<file path="config.mk">
export PLATFORM = asap7
export DESIGN_NAME = clk_tick_count_up
export DESIGN_NICKNAME = d
export VERILOG_FILES = /design/src/rtl/clk_count_pkg.sv /design/src/rtl/clk_tick_gen.sv /design/src/rtl/clk_tick_count_up.sv
export SDC_FILE = /design/constraint.sdc
export NUM_CORES = 1
export LEC_CHECK = 0
export ABC_AREA = 1
export ABC_CLOCK_PERIOD_IN_PS = 360
export BUFFER_PORTS_ARGS = -buffer_cell BUFx2_ASAP7_75t_R
export CAP_MARGIN = 20
export CELL_PAD_IN_SITES_DETAIL_PLACEMENT = 0
export CELL_PAD_IN_SITES_GLOBAL_PLACEMENT = 1
export CORE_MARGIN = 1.5
export CORE_UTILIZATION = 40
export CORNER = WC
export DETAILED_ROUTE_END_ITERATION = 12
export PLACE_DENSITY = 0.71
export SETUP_SLACK_MARGIN = 2.0
export SYNTH_ARGS = -nofsm -noshare
export SYNTH_HDL_FRONTEND = slang
export SYNTH_SLANG_ARGS = --single-unit
export TNS_END_PERCENT = 50
</file>
<file path="constraint.sdc">
# times in ps, capacitances in fF
create_clock -name clk -period 360 [get_ports clk]
set_input_delay 72 -clock clk [delete_from_list [all_inputs] [get_ports clk]]
set_output_delay 72 -clock clk [all_outputs]
set_load 10 [all_outputs]
</file>
<file path="src/rtl/clk_count_pkg.sv">
// Shared definitions for the 4-bit LED counter family (up and down variants).
// The prescale default is also used by the down counter, so both show the same visible rate.
package clk_count_pkg;

  typedef enum logic {
    IDLE = 1'b0,
    RUN  = 1'b1
  } state_t;

  localparam int CW_DEFAULT = 4;

  // 2*(33554432+1) cycles of the 100 MHz clock per count step
  localparam int PRESCALE_DEFAULT = 67108866;
  localparam int PW_DEFAULT       = 27;

endpackage

</file>
<file path="src/rtl/clk_tick_gen.sv">
// Prescaler that emits a single-cycle enable every PRESCALE clocks while running.
// Stopping or restarting throws away any partial count, so the next period is always full length.
module clk_tick_gen
  import clk_count_pkg::*;
#(
  parameter int PRESCALE = PRESCALE_DEFAULT,
  parameter int PW       = PW_DEFAULT
) (
  input  logic clk,
  input  logic rst,
  input  logic run,
  input  logic restart,
  output logic tick_en
);

  localparam logic [PW-1:0] TERMINAL = PW'(PRESCALE - 1);

  logic [PW-1:0] presc;

  always_ff @(posedge clk or negedge rst) begin
    if (!rst) begin
      presc <= '0;
    end else if (!run || restart || (presc == TERMINAL)) begin
      presc <= '0;
    end else begin
      presc <= presc + PW'(1);
    end
  end

  // A terminal count that coincides with a restart is discarded
  assign tick_en = run && !restart && (presc == TERMINAL);

endmodule

</file>
<file path="src/rtl/clk_tick_count_up.sv">
// 4-bit up counter with run/stop, synchronous clear, parallel load and single-step.
// Increments come from the clk_tick_gen enable in RUN or from step in IDLE.
module clk_tick_count_up
  import clk_count_pkg::*;
#(
  parameter int PRESCALE = PRESCALE_DEFAULT,
  parameter int PW       = PW_DEFAULT,
  parameter int CW       = CW_DEFAULT
) (
  input  logic          clk,
  input  logic          rst,
  input  logic          en,
  input  logic          clr,
  input  logic          load,
  input  logic [CW-1:0] load_val,
  input  logic          step,
  output logic [CW-1:0] counter_out,
  output logic          tick,
  output logic          wrap
);

  state_t state;
  logic   run;
  logic   restart;
  logic   tick_en;
  logic   step_inc;

  // The prescaler only advances while RUN is held; the edge that leaves RUN clears it
  assign run      = (state == RUN) && en;
  assign restart  = clr || load;
  assign step_inc = (state == IDLE) && step;

  clk_tick_gen #(
    .PRESCALE(PRESCALE),
    .PW      (PW)
  ) u_tick_gen (
    .clk    (clk),
    .rst    (rst),
    .run    (run),
    .restart(restart),
    .tick_en(tick_en)
  );

  always_ff @(posedge clk or negedge rst) begin
    if (!rst) begin
      state       <= IDLE;
      counter_out <= '0;
      tick        <= 1'b0;
      wrap        <= 1'b0;
    end else begin
      tick <= 1'b0;
      wrap <= 1'b0;

      case (state)
        IDLE:    if (en)  state <= RUN;
        RUN:     if (!en) state <= IDLE;
        default: state <= IDLE;
      endcase

      // clr beats load beats increment
      if (clr) begin
        counter_out <= '0;
      end else if (load) begin
        counter_out <= load_val;
      end else if (tick_en || step_inc) begin
        counter_out <= counter_out + CW'(1);
        tick        <= 1'b1;
        wrap        <= (counter_out == {CW{1'b1}});
      end
    end
  end

endmodule

</file>
==> Word-level counts from Yosys, hierarchy flattened <==
Cells that the tools add are included.
{ "word_totals": {"ff_bits": 34, "input_bits": 10, "word_cells": 32} }
{ "op_classes": {"n_addsub": 2, "n_eq_ne": 2, "muxes": 11, "n_bitwise": 1, "n_reduce_logical": 11} }
{ "ops": {"columns": ["operator", "n"], "rows": [
  ["$add A27 B1 Y27 const B", 1],
  ["$eq A27 B27 Y1 const B", 1],
  ["$mux W27", 1],
  ["$mux W4", 3],
  ["$mux W1", 7],
  ["$add A4 B1 Y4 const B", 1],
  ["$eq A4 B4 Y1 const B", 1],
  ["$logic_and A1 B1 Y1", 4],
  ["$logic_or A1 B1 Y1", 4],
  ["$reduce_bool A3 Y1", 1],
  ["$logic_not A1 Y1", 2],
  ["$not A1 Y1", 1]
]} }

==> Depth between registers and ports, before layout <==
Gate-level depths: netlist of run 1.
{ "logic_depth": {"word_depth": 8, "depth_mapped": 10} }

==> Hierarchy <==
From an unflattened synthesis of run 1, not the netlist that was laid out.
{ "unflattened": {"hier_cells": 268, "hier_area_um2": 37.456} }
{ "by_module_without_submodules": {"columns": ["module", "n_inst", "cells_each", "area_per_inst_um2", "seq_area_each_um2"], "rows": [
  ["clk_tick_gen", 1, 219, 31.041, 10.235],
  ["clk_tick_count_up", 1, 49, 6.415, 2.654]
]} }

==> Worst setup path after synthesis of run 1 <==
OpenSTA, ideal clock, no wires.
{ "synth_timing": {"kind": "flip-flop to flip-flop", "start": "register u_tick_gen.presc[21]", "end": "register u_tick_gen.presc[19]", "arrival_time_ps": 372.2, "required_ps": 321.4, "path_slack_ps": -50.8, "stages_incl_launch_ff": 10, "synth_period_minus_slack_ps": 410.8, "path_cell_list": "DFFASRHQNx1 NAND2x1 NOR2x1 NAND2x2 NOR2x2 NAND2x2 AND2x6 BUFx12f OAI21x1 AOI21x1"} }
{ "synth_via": {"elab_chain_cells": 3} }
{ "synth_rtl": {"columns": ["item", "line", "rtl"], "rows": [
  ["start, declared", "clk_tick_gen.sv:18", "logic [PW-1:0] presc;"],
  ["start signal, assigned", "clk_tick_gen.sv:26", "presc <= presc + PW'(1);"],
  ["$eq A27 B27 Y1", "clk_tick_gen.sv:23", "end else if (!run || restart || (presc == TERMINAL)) begin"],
  ["$logic_or A1 B1 Y1", "clk_tick_gen.sv:23", null],
  ["$mux W27", "clk_tick_gen.sv:23", null]
]} }
No other way between the ends.
A chain may end at the register's enable or synchronous reset.

==> Final worst setup path of run 1 <==
{ "layout_timing": {"start": "register u_tick_gen.presc[4]", "end": "register u_tick_gen.presc[12]"} }
{ "layout_via": {"elab_chain_cells": 3} }
{ "layout_rtl": {"columns": ["item", "line"], "rows": [
  ["branches (longest 2 deep; another with $add A27 B1 Y27)", null],
  ["$mux W27 *", "clk_tick_gen.sv:23"]
]} }
Every way passes the cells marked *.

==> flow_summary.toml, run 1 <==
[route]
routedWlPerCell_um = 1.380
drt-m2-wl_um = 240
route.m3.wl_um = 277
wl_um = 563
ant_nets = 0
highest_layer = "M5"
wl_m4_um = 23
drt_pre_antenna_iters = 2
drt-initial-drc-count = 33
route.vias.total = 2254
drc = 0
via_per_inst = 5.525

[setup_path]
cp.required_ps = 411
max_stage_delay_ps = 118
crit_arrival_ps = 440
end_kind = "flip-flop"
worstPathCellList = "AND2x2 -> NAND2x1 -> NOR3x2 -> NAND2x2 -> AND2x6 -> AND3x2"
crit_type = "flip-flop to flip-flop"
start_kind = "flip-flop"
cp_slowest_cell = "DFFASRHQNx1"
crit_family = "simple AND/OR/NAND/NOR gates"
crit_fanout = 9
cp_num_buf_inv = 0

[sta]
worst_slew_pin_slew_ps = 234.0
min_period_over_period_pct = 107.9
relSlewSlack_pct = 26.88
rsz0062_at_grt = "yes"
fin_setup_tns_ps = -747.9
drv_slew = 0
hold_viol = 0
fmax_mhz = 2574
period_needed_ps = 388.5
fin_ws_ps = -28.50
fin_skew_ps = 7.260
setup_violations = 33

[global_routing]
grt_pass1_vias = 2143
grt.total_usage_pct = 4.978
grt-ovfl-total = 0
grt_pass1_wl_um = 961
grt_max_degree = 35

[logic_synthesis]
synth.top_cell.area_share_pct = 39.73
ys_top_cells_by_area = "DFFASRHQNx1, NAND2x1, NOR2x1"
ys_seq_area_share_pct = 39.73
synth_warnings = 1
syn_area_sq_um = 32.44
synthCells = 228
syn_area_per_cell_sq_um = 0.1423
synth_top_area_cell = "DFFASRHQNx1"
synth_cell_types = 28
ys_ff_latch = 34

[placement]
gp_congestion = 0.5056
port_buffers = 15
pre_cts_ws_ps = -36.37
dp_hpwl_um = 436.4

[power]
p_leak_uw = 0.4757
power.switching_uw = 46.30
peakVddDrop_v = 0.001378
power.total_uw = 140.4
switching_share_pct = 32.97
combPwrFrac_pct = 18.5
cellPowerDensity_mw_per_mm2 = 3307
intPower_uw = 93.66
clkPwrFrac_pct = 44.1
seqPwrFrac_pct = 37.3

[run]
max_cap_viol_count = 0

[cts]
cts.sinks = 34
cts_tree = "done"
path_clk_slew_ps = 49
clk_latency_ps = 77
ctsHtreeMaxLevel = 2
cts_made_buffers = 5
cts_root_buf = "BUFx2"
clk_path_buf_depth = 2

[floorplanning]
die_w_um = 12.01
rows = 32
dieArea_sq_um = 144.1
fp.dieH_um = 12.01
core_area_sq_um = 77.45
start_util_pct = 41.89
top_level_ports = 16

[layout]
final_util_pct = 54.84
mostFrequentLayoutCell = "BUFx2"
fillCellCount = 446
area_growth_pct = 30.92
final_cell_mix = "BUFx2, DFFASRHQNx1, TIEHIx1, NAND2x1, NOR2x1"
layout-drive-gt1-share_pct = 40.70
nets = 353
diodes = 0

[outcome]
failed_checks = "negative setup slack"
status = "finished with violations"

[min_path]
min_path_type = "input port to flip-flop"
-- cell families after synthesis --
logic type | synth area share, %
xor gates and xnor gates | 2.472
and+or+nand+nor | 39.42
buffers and inverters | 5.843
other | 0.1348
DFF | 39.73
AOI/OAI and AO/OA | 12.40
-- Yosys cell counts --
cell / number
OA211x2: 1
OR3x1: 8
AND2x2: 10
AND2x6: 1
NAND2x2: 8
AND3x4: 5
NAND2x1: 33
NOR3x1: 2
INVx2: 1
OA21x2: 8
AND3x2: 1
NOR2x1: 29
NAND3x1: 4
OR4x1: 1
INVx1: 28
TIEHIx1: 1
XOR2x2: 5
NOR2x2: 4
AND4x1: 3
BUFx3: 1
AOI21x1: 10
AND3x1: 6
BUFx12f: 2
OR2x2: 3
NOR3x2: 2
OAI21x1: 15
DFFASRHQNx1: 34
AO21x1: 2
-- flip-flops by register name, indices dropped and copies added, names as in the netlist --
register,count
counter_out,4
state,1
tick,1
u_tick_gen.presc,27
wrap,1
-- layout make-up --
type	instances	area, sq um	share of cell area (%)
clock buffer	8	0.8894	2.094
inverter	29	1.341	3.158
multi-input combinational	162	17.90	42.16
sequential	34	12.89	30.35
tap	64	1.866	4.394
tie	34	1.487	3.502
timing repair buffer	77	6.094	14.35
-- stage by stage --
stage | cells | hold WS, ps | cell area [sq um]
finish | 408 | 16.69 | 42.47
global route | 408 | 8.965 | 42.47
floorplan | 261 | 43.75 | 33.87
global placement | 395 | 80.60 | 40.62
detailed placement | 395 | 81.07 | 40.62
CTS | 408 | 13.51 | 42.43
-- power groups by stage --
| stage | Sequential (uW) | Combinational [uW] | Clock (uW) |
|---|---|---|---|
| finish | 52.4 | 26.0 | 62.0 |
| global route | 52.5 | 27.4 | 66.3 |
| CTS | 52.4 | 25.9 | 63.8 |
| detailed placement | 54.1 | 24.0 | 0 |
| global placement | 54.1 | 23.8 | 0 |
| floorplan | 54.5 | 16.9 | 0 |
-- metal layers --
metal | track usage (%) | vias to the layer above
M7 | 0 | -
M6 | 0 | 0
M5 | 1.612 | 0
M4 | 1.378 | 20
M3 | 10.00 | 70
M2 | 11.24 | 1247
M1 | - | 917
-- what timing repair did --
item,4_1_cts,5_1_grt
gates cloned,1,0
setup buffers,3,0
gates resized for setup,17,3
hold buffers,1,0
endpoints found under the hold margin,1,0
pin swaps,8,0
setup endpoints to repair,36,37
-- final timing paths --
| path | startpoint | to | slack, ps | cells after the start |
|---|---|---|---|---|
| hold / removal | en | state$_DFF_PN0_ | 17 | 2 |
| hold reg to reg | counter_out[2]$_DFFE_PN0P_ | counter_out[2]$_DFFE_PN0P_ | 88 | 1 |
| max in group asynchronous | rst | u_tick_gen.presc[2]$_DFF_PN0_ | 273 | 1 |
| min in group asynchronous | rst | u_tick_gen.presc[14]$_DFF_PN0_ | 33 | 1 |
| setup / recovery | u_tick_gen.presc[4]$_DFF_PN0_ | u_tick_gen.presc[12]$_DFF_PN0_ | -28 | 6 |
| setup reg to reg | u_tick_gen.presc[4]$_DFF_PN0_ | u_tick_gen.presc[12]$_DFF_PN0_ | -28 | 6 |
No activity file was read; power rests on OpenSTA's default activity.
==> run 2, diff against run 1 <==
- BUFFER_PORTS_ARGS: -buffer_cell BUFx2_ASAP7_75t_R -> -buffer_cell BUFx4_ASAP7_75t_R
==> run 2 against run 1 <==
  * The run still ends with negative setup slack unresolved
  * Critical endpoint is now counter_out[1]$_DFFE_PN0P_
  * Worst hold slack worse by 11 ps
  * Clock skew is 2.0 ps higher
  * Setup slack worse by 12 ps
  * Sequential cell count stayed put
  * Sequential share of layout area is 0.10 points higher
  * Design area is 0.34% lower
  * Clock-buffer cell count is 1 lower
  * Cell count is 0.25% lower
  * Wire length is 6.7% higher
  * Global-route usage is 0.29 points higher
  * Combinational power is 5% higher
==> flow_summary.toml, run 2 (same netlist as run 1, synthesis figures left out) <==
[layout]
diodes = 0
final_util_pct = 54.65
area_growth_pct = 30.47
largest_reg_flops = 27
nets = 352
regMostFlops = "u_tick_gen.presc"
reg_top3 = "u_tick_gen.presc: 27 flops, counter_out: 4 flops"
mostFrequentLayoutCell = "BUFx2"
layout-drive-gt1-share_pct = 40.23
final_cell_mix = "BUFx2, DFFASRHQNx1, TIEHIx1, NAND2x1, NOR2x1"

[floorplanning]
top_level_ports = 16
dieArea_sq_um = 144.1
core_area_sq_um = 77.45
fp.dieH_um = 12.01
die_w_um = 12.01
start_util_pct = 41.89
rows = 32

[setup_path]
worstPathCellList = "INVx1 -> NOR2x1 -> NAND2x1 -> NOR3x2 -> NAND2x2 -> BUFx3 -> OAI21x1 -> OAI21x1 -> OAI21x1"
r2r_cells = 9
crit_arrival_ps = 470
crit_family = "simple AND/OR/NAND/NOR gates"
cp_slowest_cell = "DFFASRHQNx1"
end_kind = "flip-flop"
max_stage_delay_ps = 114
cp_num_buf_inv = 2
r2r-end = "counter_out[1]$_DFFE_PN0P_"
crit_type = "flip-flop to flip-flop"
start_kind = "flip-flop"
crit_fanout = 6
r2r_slack_ps = -40
cp.required_ps = 430
timing.rr.start = "u_tick_gen.presc[1]$_DFF_PN0_"
crit_top_cell = "OAI21x1"

[sta]
hold_viol = 0
rsz0062_at_grt = "yes"
relSlewSlack_pct = 60.00
setup_violations = 33
min_period_over_period_pct = 111.2
fin_skew_ps = 9.233
drv_slew = 0
fin_ws_ps = -40.41
worst_slew_pin_slew_ps = 128.0
fmax_mhz = 2497
period_needed_ps = 400.4

[power]
peakVddDrop_v = 0.0009966
p_leak_uw = 0.4788
cellPowerDensity_mw_per_mm2 = 2977

[route]
drc = 0
route.vias.total = 2271
drt-initial-drc-count = 78
routedWlPerCell_um = 1.477
drt_pre_antenna_iters = 2
via_per_inst = 5.580
ant_nets = 0
wl_um = 601

[run]
max_cap_viol_count = 0

[outcome]
failed_checks = "negative setup slack"
status = "finished with violations"

[cts]
ctsHtreeMaxLevel = 2
clk_path_buf_depth = 2
cts.sinks = 34
cts_root_buf = "BUFx2"
cts_made_buffers = 5
path_clk_slew_ps = 54
cts_tree = "done"
clk_latency_ps = 78

[global_routing]
grt.total_usage_pct = 5.268
grt-ovfl-total = 0
grt_max_degree = 35
grt_pass1_vias = 2130
grt_pass1_wl_um = 1000

[placement]
port_buffers = 15
dp_hpwl_um = 454
pre_cts_ws_ps = -40.15
gp_congestion = 0.5340

[min_path]
min_path_type = "input port to asynchronous set/reset pin"
## run 2: cell count changes in the layout (fill, tap and decap cells not counted), sizes merged
cell  delta
INV      +1
BUF      -2
## run 2: worst max path at each step
stage                                   startpoint                             end  slack, ps  cells after the start
global route         u_tick_gen.presc[9]$_DFF_PN0_      counter_out[2]$_DFFE_PN0P_        -50                      9
floorplan           u_tick_gen.presc[19]$_DFF_PN0_  u_tick_gen.presc[19]$_DFF_PN0_        -45                      9
finish               u_tick_gen.presc[1]$_DFF_PN0_      counter_out[1]$_DFFE_PN0P_        -40                      9
global placement     u_tick_gen.presc[1]$_DFF_PN0_  u_tick_gen.presc[12]$_DFF_PN0_        -39                      7
CTS                  u_tick_gen.presc[3]$_DFF_PN0_      counter_out[0]$_DFFE_PN0P_        -35                      9
detailed placement   u_tick_gen.presc[1]$_DFF_PN0_  u_tick_gen.presc[12]$_DFF_PN0_        -40                      7
## run 2: layer usage
layer,wire length (um),global-route usage (%),up-vias
M7,0,0,-
M6,0,0,0
M5,22,1.667,0
M4,25,1.486,20
M3,289,10.13,72
M2,264,12.42,1262
M1,-,-,917
## run 2: final cells by class
class,instances,area (sq um)
clock inverters,1,0.07290
tie cells,34,1.487
repair buffers,76,6.357
flip-flops and latches,34,12.89
multi-input cells,162,17.80
well taps,64,1.866
clock buffers,7,0.5103
fillers,458,35.12
inverters,29,1.341
## run 2: what timing repair did
action	CTS	global route
pin swaps	8	3
gates resized for setup	15	5
setup buffers	3	1
gates cloned	1	0
hold buffers	1	0
setup endpoints to repair	36	37
hold endpoints to repair	1	0
## run 2: worst reg2reg max path: cells and delay by family (launching register included)
family	cells	stage delay, ps
and+or+nand+nor	4	124
buffers and inverters	2	67
AOI/OAI and AO/OA	3	88
DFF	1	114
## run 2: through the flow
| step | total power [uW] | instance area (sq um) | cells | hold slack (ps) | setup TNS [ps] |
|---|---|---|---|---|---|
| after floorplan | 71.41 | 33.87 | 261 | 43.75 | -559.9 |
| after global placement | 79.48 | 40.84 | 393 | 85.72 | -887.9 |
| after detailed placement | 79.61 | 40.84 | 393 | 86.94 | -969.6 |
| after CTS | 126.9 | 42.15 | 406 | 6.347 | -963.2 |
| after global routing | 131.4 | 42.33 | 407 | 2.947 | -1344 |
| final | 126.0 | 42.33 | 407 | 6.017 | -1042 |
## run 2: report_power, final
group	leakage [uW]	switching, uW	internal [uW]
clock	0.00766	30.0	16.2
sequential	0.0632	1.22	51.1
combinational	0.408	16.2	10.8
total	0.479	47.4	78.1
